**src/rtl/needs_pkg.sv**
```systemverilog
// rtl/needs_pkg.sv - shared action codes, FSM states, need limits and deltas
package needs_pkg;

  localparam logic [2:0] ACT_FEED     = 3'd0;
  localparam logic [2:0] ACT_PLAY     = 3'd1;
  localparam logic [2:0] ACT_CLEAN    = 3'd2;
  localparam logic [2:0] ACT_MEDICINE = 3'd3;
  localparam logic [2:0] ACT_PET      = 3'd4;
  localparam logic [2:0] ACT_SLEEP    = 3'd5;

  typedef enum logic [1:0] {
    ST_AWAKE    = 2'd0,
    ST_SLEEPING = 2'd1,
    ST_DEAD     = 2'd2
  } state_t;

  localparam int NEED_MAX = 15;

  localparam logic signed [6:0] FEED_HUNGER_D    = -7'sd4;
  localparam logic signed [6:0] PLAY_HAPPY_D     = -7'sd4;
  localparam logic signed [6:0] PLAY_ENERGY_D    =  7'sd2;
  localparam logic signed [6:0] MED_HEALTH_D     = -7'sd6;
  localparam logic signed [6:0] PET_SOCIAL_D     = -7'sd4;
  localparam logic signed [6:0] PET_HAPPY_D      = -7'sd1;
  localparam logic signed [6:0] SLEEP_ENERGY_D   = -7'sd2;

  // Levels saturate at both ends; the sum is widened so it can never wrap.
  function automatic logic [3:0] apply_delta(input logic [3:0] level,
                                             input logic signed [6:0] delta);
    logic signed [6:0] sum;
    sum = $signed({3'b000, level}) + delta;
    if (sum < 7'sd0)
      return 4'd0;
    else if (sum > $signed(7'(NEED_MAX)))
      return 4'(NEED_MAX);
    else
      return sum[3:0];
  endfunction

endpackage

```
**src/rtl/tick_prescaler.sv**
```systemverilog
// rtl/tick_prescaler.sv - need-tick prescaler with 2-bit phase counter
module tick_prescaler #(
  parameter int TICK_DIV = 25_000_000
) (
  input  logic       clk,
  input  logic       reset,
  input  logic       enable,
  output logic       tick,
  output logic [1:0] phase
);

  localparam int CW = $clog2(TICK_DIV);
  localparam logic [CW-1:0] LAST = CW'(TICK_DIV - 1);

  logic [CW-1:0] count;

  // Tick is high in the last count cycle, so it lands on the wrap edge.
  assign tick = enable && (count == LAST);

  always_ff @(posedge clk or posedge reset) begin
    if (reset) begin
      count <= '0;
      phase <= 2'd0;
    end else if (enable) begin
      if (tick) begin
        count <= '0;
        phase <= phase + 2'd1;
      end else begin
        count <= count + CW'(1);
      end
    end
  end

endmodule

```
**src/rtl/needs_counters.sv**
```systemverilog
// rtl/needs_counters.sv - pet need levels driven by periodic ticks and user actions
module needs_counters
  import needs_pkg::*;
#(
  parameter int TICK_DIV = 25_000_000
) (
  input  logic       clk,
  input  logic       reset,
  input  logic       action_valid,
  input  logic [2:0] action_code,
  output logic       action_ready,
  output logic [3:0] hunger,
  output logic [3:0] happiness,
  output logic [3:0] health,
  output logic [3:0] hygiene,
  output logic [3:0] energy,
  output logic [3:0] social,
  output logic       sleeping,
  output logic       dead
);

  state_t state, next_state;
  logic       tick;
  logic [1:0] phase;
  logic       accept;
  logic       clean;
  logic signed [6:0] d_hunger, d_happiness, d_health, d_hygiene, d_energy, d_social;

  assign action_ready = (state == ST_AWAKE);
  assign sleeping     = (state == ST_SLEEPING);
  assign dead         = (state == ST_DEAD);
  assign accept       = action_valid && (state == ST_AWAKE);

  tick_prescaler #(
    .TICK_DIV(TICK_DIV)
  ) u_prescaler (
    .clk   (clk),
    .reset (reset),
    .enable(state != ST_DEAD),
    .tick  (tick),
    .phase (phase)
  );

  // Tick and action deltas accumulate so both land in one clamped update.
  always_comb begin
    d_hunger    = '0;
    d_happiness = '0;
    d_health    = '0;
    d_hygiene   = '0;
    d_energy    = '0;
    d_social    = '0;
    clean       = 1'b0;
    if (state == ST_AWAKE && tick) begin
      d_hunger = 7'sd1;
      d_energy = 7'sd1;
      if (phase[0]) begin
        d_happiness = 7'sd1;
        d_hygiene   = 7'sd1;
      end
      if (phase == 2'd3)
        d_social = 7'sd1;
      if (hunger >= 4'd12 || hygiene >= 4'd12)
        d_health = 7'sd1;
    end else if (state == ST_SLEEPING && tick) begin
      d_energy = SLEEP_ENERGY_D;
      if (phase[0])
        d_hunger = 7'sd1;
    end
    if (accept) begin
      case (action_code)
        ACT_FEED:     d_hunger = d_hunger + FEED_HUNGER_D;
        ACT_PLAY: begin
          d_happiness = d_happiness + PLAY_HAPPY_D;
          d_energy    = d_energy + PLAY_ENERGY_D;
        end
        ACT_CLEAN:    clean = 1'b1;
        ACT_MEDICINE: d_health = d_health + MED_HEALTH_D;
        ACT_PET: begin
          d_social    = d_social + PET_SOCIAL_D;
          d_happiness = d_happiness + PET_HAPPY_D;
        end
        default: ;
      endcase
    end
  end

  always_comb begin
    next_state = state;
    if (state != ST_DEAD && (hunger == 4'(NEED_MAX) || health == 4'(NEED_MAX)))
      next_state = ST_DEAD;
    else if (state == ST_SLEEPING && energy == 4'd0)
      next_state = ST_AWAKE;
    else if (accept && action_code == ACT_SLEEP)
      next_state = ST_SLEEPING;
  end

  // In DEAD every delta is zero, so the update below holds all levels.
  always_ff @(posedge clk or posedge reset) begin
    if (reset) begin
      state     <= ST_AWAKE;
      hunger    <= 4'd0;
      happiness <= 4'd0;
      health    <= 4'd0;
      hygiene   <= 4'd0;
      energy    <= 4'd0;
      social    <= 4'd0;
    end else begin
      state     <= next_state;
      hunger    <= apply_delta(hunger, d_hunger);
      happiness <= apply_delta(happiness, d_happiness);
      health    <= apply_delta(health, d_health);
      hygiene   <= clean ? 4'd0 : apply_delta(hygiene, d_hygiene);
      energy    <= apply_delta(energy, d_energy);
      social    <= apply_delta(social, d_social);
    end
  end

endmodule

```
**config.mk**
```make
export PLATFORM = asap7
export DESIGN_NAME = needs_counters
export DESIGN_NICKNAME = d
export VERILOG_FILES = /design/src/rtl/needs_pkg.sv /design/src/rtl/tick_prescaler.sv /design/src/rtl/needs_counters.sv
export SDC_FILE = /design/constraint.sdc
export NUM_CORES = 1
export LEC_CHECK = 0
export BUFFER_PORTS_ARGS = -buffer_cell BUFx2_ASAP7_75t_R
export CAP_MARGIN = 20
export CORE_MARGIN = 1
export CORE_UTILIZATION = 60
export CORNER = BC
export CTS_BUF_LIST = BUFx8_ASAP7_75t_R
export DETAILED_ROUTE_END_ITERATION = 10
export PLACE_DENSITY_LB_ADDON = 0.3
export SKIP_LAST_GASP = 1
export SLEW_MARGIN = 20
export SYNTH_ARGS = -nofsm -noshare
export SYNTH_HDL_FRONTEND = slang
export SYNTH_HIERARCHICAL = 1
export SYNTH_MINIMUM_KEEP_SIZE = 0
export SYNTH_SLANG_ARGS = --single-unit
```
**constraint.sdc**
```tcl
# times in ps, capacitances in fF
create_clock -name clk -period 610 [get_ports clk]
set_clock_uncertainty 10 [all_clocks]
set_input_delay 61 -clock clk [delete_from_list [all_inputs] [get_ports clk]]
set_output_delay 61 -clock clk [all_outputs]
set_load 2 [all_outputs]
```
==> results of run 1 <==
cells in the mapped netlist, drive strengths merged, types with 7 or more instances:
master	n
OAI21	13
XNOR2	10
OR5	11
OR2	7
XOR2	8
BUF	15
DFFASRHQN	53
INV	53
OR4	16
AOI21	8
AND5	7
NAND2	12
AO21	13
AND4	8
NOR2	15
OA21	15
OA211	9
OR3	23
AND3	12
AND2	13
worst max path at each step:
stage                        end  slack, ps      from  cells after the start
global placement    happiness[2]        204  state[0]                     13
CTS                 happiness[2]        194  state[0]                     13
global route        happiness[2]        180  state[1]                     14
finish              happiness[2]        192  state[1]                     14
floorplan           happiness[2]        229  state[1]                     17
detailed placement  happiness[2]        196  state[0]                     13
cell families (layout without fill, tap and decap cells):
kind of cell | after synthesis | in the layout | synth area share
buffers and inverters | 68 | 93 | 0.08108
flip-flops | 53 | 53 | 0.4138
AO/OA/AOI/OAI | 67 | 67 | 0.1592
adder cells (fa/ha/maj) | 5 | 5 | 0.01952
other | 2 | 53 | 0.001802
AND/OR/NAND/NOR | 129 | 129 | 0.2652
XOR/XNOR | 18 | 18 | 0.05946
metal layers:
metal | track usage | vias to the layer above
M6 | 0 | 0
M2 | 0.2119 | 1877
M5 | 0.01648 | 0
M7 | 0 | -
M4 | 0.01884 | 24
M1 | - | 1274
M3 | 0.1699 | 225
layout make-up:
class	instances	area, um2	area share
inverter	53	2.318	0.04252
sequential	53	20.09	0.3685
timing repair buffer	32	2.333	0.04279
tap	66	1.925	0.03530
multi-input combinational	219	24.44	0.4482
clock buffer	5	0.8748	0.01605
tie	53	2.318	0.04252
clock inverter	3	0.2187	0.004012
placed cells by master (no fill, tap or decap), drive strengths merged:
cell       count
AND5           7
AOI21          8
FA             4
DFFASRHQN     53
XNOR2         10
OR3           23
OA31           2
AO21          13
AND3          12
NAND3          1
AND4           8
OAI22          2
NOR2          15
OR4           16
XOR2           8
OA21          15
AO221          2
INV           56
TIEHI         53
NOR3           4
NAND2         12
AND2          13
OR5           11
OR2            7
MAJ            1
AOI211         3
OA211          9
OAI21         13
BUF           37
state kept, by name, indices dropped and copies added (netlist names):
register           cells
social                 4
health                 4
energy                 4
hygiene                4
happiness              4
state                  2
u_prescaler/count     25
hunger                 4
u_prescaler/phase      2
through the flow:
| stage | instance area, um2 | hold WS [ps] | util | power [mW] |
|---|---|---|---|---|
| finish | 54.51 | 30.72 | 0.6825 | 0.1860 |
| CTS | 54.51 | 30.84 | 0.6825 | 0.1868 |
| global placement | 53.42 | 29.52 | 0.6689 | 0.1032 |
| floorplan | 50.78 | 28.25 | - | 0.09994 |
| global route | 54.51 | 31.39 | 0.6825 | 0.1919 |
| detailed placement | 53.42 | 30.62 | 0.6689 | 0.1035 |
power by group through the flow:
stage | combinational (mW) | sequential, mW | clock [mW]
2_1_floorplan | 0.0117 | 0.0882 | 0
3_3_place_gp | 0.0142 | 0.0891 | 0
3_5_place_dp | 0.0143 | 0.0891 | 0
4_1_cts | 0.0144 | 0.0870 | 0.0855
5_1_grt | 0.0154 | 0.0870 | 0.0895
6_report | 0.0144 | 0.0869 | 0.0847
==> flow_summary.json, run 1 <==
{
  "outcome": "finished clean",
  "fillers": 437,
  "period_needed_ps": 417.5,
  "avgSynthCellArea_um2": 0.1420,
  "fin_nets": 427,
  "wl_per_cell_um": 1.717,
  "synth_seq_cells": 53,
  "path_max_fanout": 11,
  "setup-tns-final_ps": 0,
  "hold_viol_final": 0,
  "m4RoutedLength_um": 87,
  "cp_cell_sequence": "INVx1, AND2x2, INVx1, AND5x1, AND4x1, AND3x1, NAND2x1, XNOR2x2, OR2x2, FAx1, OR2x2, OAI22x1, AOI211x1, AO221x1",
  "drtAntennaViolNets": 0,
  "via_per_inst": 7.025,
  "max_freq_mhz": 2395,
  "syn-cell-area_um2": 48.55,
  "drtIter0Drc": 130,
  "critPathLaunchType": "flip-flop",
  "vias": 3400,
  "grt_setup_unrepaired": "no",
  "layout-drive-gt1-share": 0.2703,
  "path_class": "flip-flop to flip-flop",
  "dieHeight_um": 11.00,
  "rr_endpoint": "happiness[2]",
  "wl_m2_um": 319,
  "hpwl_um": 639.1,
  "synth_area_leaders": "DFFASRHQNx1 (41%), INVx1 (4.8%), OR3x1 (4.0%)",
  "required_ps": 624,
  "cts_setup_buffers": 0,
  "fin_cells": 484,
  "setup_viol": 0,
  "syn_to_final_growth_pct": 12.28,
  "worstSetupEndpointType": "flip-flop",
  "async_flop_share": 1.000,
  "row_count": 33,
  "r2r_cells": 14,
  "clock-root-buffer": "BUFx8",
  "wl_um": 831,
  "cellLeakagePower_nw": 28.59,
  "synth_seq_area_share": 0.4138,
  "worstHoldStart": "u_prescaler/phase[0]",
  "cts_resized": 0,
  "cap_viol_max_count": 0,
  "cts_hold_buf": 0,
  "first_pass_iters": 2,
  "pwr-share-clk": 0.455,
  "wl_m3_um": 407,
  "slew_violations": 0,
  "peakVddDrop_v": 0.001413,
  "grt_pass1_vias": 3135,
  "cts_tree": "done",
  "cts_max_path_buffers": 2,
  "intPower_uw": 128.8,
  "pwr_density_cell_mw_per_mm2": 3412,
  "min_path_type": "flip-flop to flip-flop",
  "dieWidth_um": 11.00,
  "crit_slowest_cell": "DFFASRHQNx1",
  "cts.sinks": 53,
  "r2r_start": "state[1]",
  "grt_start_max_net_pins": 28,
  "p_sw_frac": 0.3073,
  "grt-ovfl-total": 0,
  "seqPwrFrac": 0.467,
  "synthFlopType": "DFFASRHQNx1",
  "place_inst": 476,
  "cts_buffers": 5,
  "pwr-share-comb": 0.078,
  "num_io_pins": 33,
  "cts.clk_slew.worst_paths_ps": 14,
  "core_um2": 79.87,
  "numPortBuffers": 32,
  "r2r_setup_slack_ps": 192,
  "post-place-ws_ps": 196.4,
  "p_switching_uw": 57.16,
  "maxSlewHeadroom": 0.4847,
  "top_layer": "M5",
  "gp_congestion": 0.5485,
  "grt_first_pass_wirelength_um": 1390,
  "clk_latency_ps": 38,
  "critical_path_buf_inv_count": 2,
  "synthDistinctLibCells": 39,
  "worstPathArrival_ps": 432,
  "min_path_cells": 1,
  "layout_setup_ws_ps": 192.5,
  "ys_warn_count": 33,
  "syn_inst": 342,
  "initial_core_util": 0.6079,
  "yosys.area.top_type_share": 0.4138,
  "critPathMaxStageDelay_ps": 70,
  "antennaDiodeCount": 0,
  "cp_top_family": "simple AND/OR/NAND/NOR gates",
  "yosys.area.top_type": "DFFASRHQNx1",
  "htreeDepth": 2,
  "whs_endpoint": "u_prescaler/phase[0]",
  "dieArea_um2": 120.9,
  "finalCritPeriodShare": 0.6845,
  "track_usage": 0.08532,
  "drc": 0,
  "tightest_slew_ps": 164.9
}
No activity file was read; power rests on OpenSTA's default activity.
==> run 2, diff against run 1 <==
Settings changed: CORE_UTILIZATION 60 to 56.
Clock period 610 ps to 380 ps, I/O delays scaled along.
==> flow_summary.json, run 2 (same netlist as run 1, synthesis figures left out) <==
{
  "worstHoldStart": "u_prescaler/phase[0]",
  "dieArea_um2": 127.9,
  "hpwl_um": 658.7,
  "cp_cell_sequence": "INVx1, AND2x2, INVx1, AND5x1, AND4x1, AND4x2, AND2x2, AND3x1, INVx1, FAx1, NOR2x1, OAI21x1, OA211x2",
  "grt_first_pass_wirelength_um": 1414,
  "clock-root-buffer": "BUFx8",
  "syn_to_final_growth_pct": 13.45,
  "crit_path_start": "state[1]",
  "cts_tree": "done",
  "r2r_setup_slack_ps": 24,
  "layout-drive-gt1-share": 0.2830,
  "wl_m2_um": 309,
  "grt-ovfl-total": 0,
  "m4RoutedLength_um": 68,
  "wl_per_cell_um": 1.701,
  "cts_max_path_buffers": 2,
  "vias": 3419,
  "tightest_slew_ps": 159.9,
  "dieWidth_um": 11.31,
  "wl_um": 837,
  "numPortBuffers": 32,
  "drtAntennaViolNets": 0,
  "core_um2": 84.77,
  "cap_viol_max_count": 0,
  "drc": 0,
  "first_pass_iters": 3,
  "crit_slowest_cell": "DFFASRHQNx1",
  "largest_reg_flops": 25,
  "cpMostUsedCell": "INVx1",
  "setup_viol": 0,
  "layout_common_cells": "INVx1 (53), DFFASRHQNx1 (53), TIEHIx1 (53)",
  "timing.hold.ws_ps": 30.18,
  "max_freq_mhz": 2811,
  "pwr_density_cell_mw_per_mm2": 5387,
  "fin_cells": 492,
  "fin_util": 0.6498,
  "worstPathArrival_ps": 370,
  "post-place-ws_ps": 28.61,
  "cts.sinks": 53,
  "clk_latency_ps": 39,
  "dieHeight_um": 11.31,
  "critical_path_buf_inv_count": 3,
  "num_io_pins": 33,
  "cts.clk_slew.worst_paths_ps": 15,
  "row_count": 34,
  "cts_hold_buf": 0,
  "via_per_inst": 6.949,
  "gp_congestion": 0.5517,
  "grt_setup_unrepaired": "no",
  "track_usage": 0.08444,
  "critPathMaxStageDelay_ps": 44,
  "cts_resized": 0,
  "drtIter0Drc": 110,
  "grt_pass1_vias": 3137,
  "critPathLaunchType": "flip-flop",
  "wl_m3_um": 431,
  "path_max_fanout": 7,
  "regMostFlops": "u_prescaler/count",
  "cts_buffers": 5,
  "min_path_type": "flip-flop to flip-flop",
  "cts_setup_buffers": 0,
  "period_needed_ps": 355.7,
  "slew_violations": 0,
  "antennaDiodeCount": 0,
  "cp_top_family": "simple AND/OR/NAND/NOR gates",
  "cellLeakagePower_nw": 29.34,
  "path_class": "flip-flop to flip-flop",
  "worstSetupEndpointType": "flip-flop",
  "required_ps": 395,
  "finalCritPeriodShare": 0.9361,
  "maxSlewHeadroom": 0.5002,
  "grt_start_max_net_pins": 28,
  "place_inst": 484,
  "initial_core_util": 0.5728,
  "outcome": "finished clean",
  "hold_viol_final": 0,
  "fin_nets": 433,
  "r2r_start": "state[1]",
  "htreeDepth": 2,
  "setup-tns-final_ps": 0,
  "layout_setup_ws_ps": 24.30,
  "peakVddDrop_v": 0.001975
}
## run 2: changes by cell type in the layout (fill, tap and decap cells not counted), sizes merged
cell	before	now
BUF	37	43
## run 2: final cells by class
| type | instances | area, um2 |
|---|---|---|
| Inverter | 53 | 2.318 |
| Sequential cell | 53 | 20.09 |
| Tie cell | 53 | 2.318 |
| Timing Repair Buffer | 38 | 2.858 |
| Fill cell | 454 | 29.68 |
| Clock inverter | 3 | 0.2041 |
| Multi-Input combinational cell | 219 | 24.44 |
| Tap cell | 68 | 1.983 |
| Clock buffer | 5 | 0.8748 |
## run 2: worst paths after layout
path,to,cells past startpoint
max,social[1],13
min,u_prescaler/phase[0],1
max reg2reg,social[1],13
min reg2reg,u_prescaler/phase[0],1
max in group asynchronous,health[1],2
min in group asynchronous,u_prescaler/phase[1],2
## run 2: worst register-to-register path, delay by kind of cell (launching register included)
family / cells / stage delay (ps)
and+or+nand+nor: 7 / 199
DFF: 1 / 44
buffers and inverters: 3 / 32
AOI/OAI and AO/OA: 2 / 30
adders and majority gates: 1 / 29
## run 2: metrics by stage
stage / total power [mW] / instance area (um2)
final: 0.2968 / 55.08
after global routing: 0.3054 / 55.08
after CTS: 0.2980 / 55.08
after detailed placement: 0.1663 / 54.00
after global placement: 0.1660 / 54.00
after floorplan: 0.1604 / 50.80
## run 2: metal layers
| layer | GRT usage | vias to the layer above | part of all wire |
|---|---|---|---|
| M1 | - | 1286 | - |
| M2 | 0.1993 | 1916 | 0.37 |
| M3 | 0.1755 | 184 | 0.51 |
| M4 | 0.01895 | 33 | 0.081 |
| M5 | 0.01932 | 0 | 0.033 |
| M6 | 0 | 0 | 0 |
| M7 | 0 | - | 0 |
## run 2: power by group
| part | switching (mW) | total [mW] | internal, mW |
|---|---|---|---|
| Combinational | 0.0167 | 0.0237 | 0.00695 |
| Clock | 0.0707 | 0.134 | 0.0633 |
| Sequential | 0.00302 | 0.139 | 0.136 |
==> run 3, diff against run 2 <==
Settings changed: CORE_UTILIZATION 56 to 35.
==> flow_summary.json, run 3 (same netlist as run 1, synthesis figures left out) <==
{
  "outcome": "finished clean",
  "cts.clk_slew.worst_paths_ps": 14,
  "r2r_setup_slack_ps": 24,
  "p_sw_frac": 0.2924,
  "min_path_type": "input port to flip-flop",
  "cts_hold_buf": 0,
  "drtAntennaViolNets": 0,
  "dieWidth_um": 13.78,
  "critPathLaunchType": "flip-flop",
  "fin_util": 0.4120,
  "setup_viol": 0,
  "regMostFlops": "u_prescaler/count",
  "maxSlewHeadroom": 0.4688,
  "top_layer": "M5",
  "grt_setup_unrepaired": "no",
  "grt_pass1_vias": 3108,
  "num_io_pins": 33,
  "grt_start_max_net_pins": 28,
  "drtIter0Drc": 72,
  "cp_top_family": "simple AND/OR/NAND/NOR gates",
  "initial_core_util": 0.3569,
  "gp_congestion": 0.5476,
  "p_switching_uw": 89.62,
  "grt_first_pass_wirelength_um": 1473,
  "path_max_fanout": 7,
  "cts_tree": "done",
  "max_freq_mhz": 2808,
  "antennaDiodeCount": 0,
  "path_class": "flip-flop to flip-flop",
  "cts_buffers": 5,
  "cp_cell_sequence": "INVx1, AND2x2, INVx1, AND5x1, AND4x1, BUFx3, AND4x2, AND2x2, AND3x1, INVx1, FAx1, NOR2x1, OAI21x1, OA211x2",
  "cap_viol_max_count": 0,
  "critPathMaxStageDelay_ps": 43,
  "cts_max_path_buffers": 2,
  "cts_setup_buffers": 0,
  "critical_path_buf_inv_count": 4,
  "cpMostUsedCell": "INVx1",
  "numPortBuffers": 32,
  "largest_reg_flops": 25,
  "r2r_start": "state[1]",
  "row_count": 43,
  "cts.sinks": 53,
  "r2r_cells": 14,
  "clk_latency_ps": 38,
  "wl_m2_um": 363,
  "path_depth": 14,
  "setup-tns-final_ps": 0,
  "clock-root-buffer": "BUFx8",
  "slew_violations": 0,
  "final_cell_area_um2": 56.05,
  "drc": 0,
  "vias": 3383,
  "worstSetupEndpointType": "flip-flop",
  "grt-ovfl-total": 0,
  "htreeDepth": 2,
  "wl_m3_um": 447,
  "syn_to_final_growth_pct": 15.44,
  "first_pass_iters": 3,
  "hold_viol_final": 0,
  "wl_um": 885,
  "pwr-share-clk": 0.468,
  "core_um2": 136.0,
  "wl_per_cell_um": 1.722,
  "via_per_inst": 6.582,
  "hpwl_um": 674.3,
  "fillers": 685,
  "m4RoutedLength_um": 58,
  "tightest_slew_ps": 170.0,
  "finalCritPeriodShare": 0.9371,
  "seqPwrFrac": 0.455,
  "fin_nets": 437,
  "required_ps": 396,
  "intPower_uw": 216.8,
  "worstPathArrival_ps": 372,
  "placed_area_um2": 54.88,
  "pwr_density_cell_mw_per_mm2": 5469,
  "dieHeight_um": 13.78,
  "critical_path.endpoint": "social[1]",
  "cts_resized": 0,
  "track_usage": 0.05813,
  "layout-drive-gt1-share": 0.2874,
  "cellLeakagePower_nw": 30.00,
  "dieArea_um2": 189.8,
  "period_needed_ps": 356.1,
  "peakVddDrop_v": 0.002126,
  "crit_path_start": "state[1]",
  "crit_slowest_cell": "DFFASRHQNx1",
  "place_inst": 506,
  "fin_cells": 514,
  "layout_common_cells": "INVx1 (54), DFFASRHQNx1 (53), TIEHIx1 (53)",
  "rr_endpoint": "social[1]",
  "final_common_cell": "INVx1",
  "pwr-share-comb": 0.077
}
-- run 3: changes by cell type in the layout (fill, tap and decap cells not counted), sizes merged --
cell | before | now
BUF | 43 | 48
INV | 56 | 55
-- run 3: power by group through the flow --
stage               Combinational (mW)  Sequential (mW)  Clock (mW)
floorplan                       0.0188            0.142           0
global placement                0.0234            0.143           0
detailed placement              0.0236            0.143           0
CTS                             0.0236            0.139       0.147
global route                    0.0253            0.139       0.153
finish                          0.0236            0.139       0.144
-- run 3: worst min-delay path by stage --
stage	slack (ps)	end	cells after the start	startpoint
floorplan	28	u_prescaler/phase[0]	1	u_prescaler/phase[0]
global placement	30	u_prescaler/phase[0]	1	u_prescaler/phase[0]
detailed placement	31	u_prescaler/phase[0]	1	u_prescaler/phase[0]
CTS	28	state[0]	4	action_valid
global route	30	state[0]	4	action_valid
finish	29	state[0]	4	action_valid
-- run 3: worst min-delay path: stages --
cell    delay [ps]
BUFx2           13
AND4x1          12
AND3x1          11
OA21x2          16
-- run 3: final cells by class --
type | instances | area (um2) | share of cell area
multi-input cells | 219 | 24.44 | 0.4360
flip-flops and latches | 53 | 20.09 | 0.3585
repair buffers | 42 | 3.208 | 0.05723
well taps | 86 | 2.508 | 0.04475
inverters | 53 | 2.318 | 0.04136
tie cells | 53 | 2.318 | 0.04136
clock buffers | 6 | 1.050 | 0.01873
clock inverters | 2 | 0.1166 | 0.002081
-- run 3: metrics by stage --
step | total power [mW] | worst slack [ps] | hold WS (ps)
after global routing | 0.3179 | 11.49 | 29.51
after global placement | 0.1661 | 34.74 | 29.89
final | 0.3065 | 23.91 | 29.02
after floorplan | 0.1604 | 3.200 | 28.25
after detailed placement | 0.1664 | 26.03 | 31.11
after CTS | 0.3102 | 23.89 | 27.59
-- run 3: per-layer routing --
layer / up-vias / global-route usage
M1: 1294 / -
M3: 165 / 0.1161
M7: - / 0
M4: 22 / 0.02051
M6: 0 / 0
M5: 0 / 0.01340
M2: 1902 / 0.1335
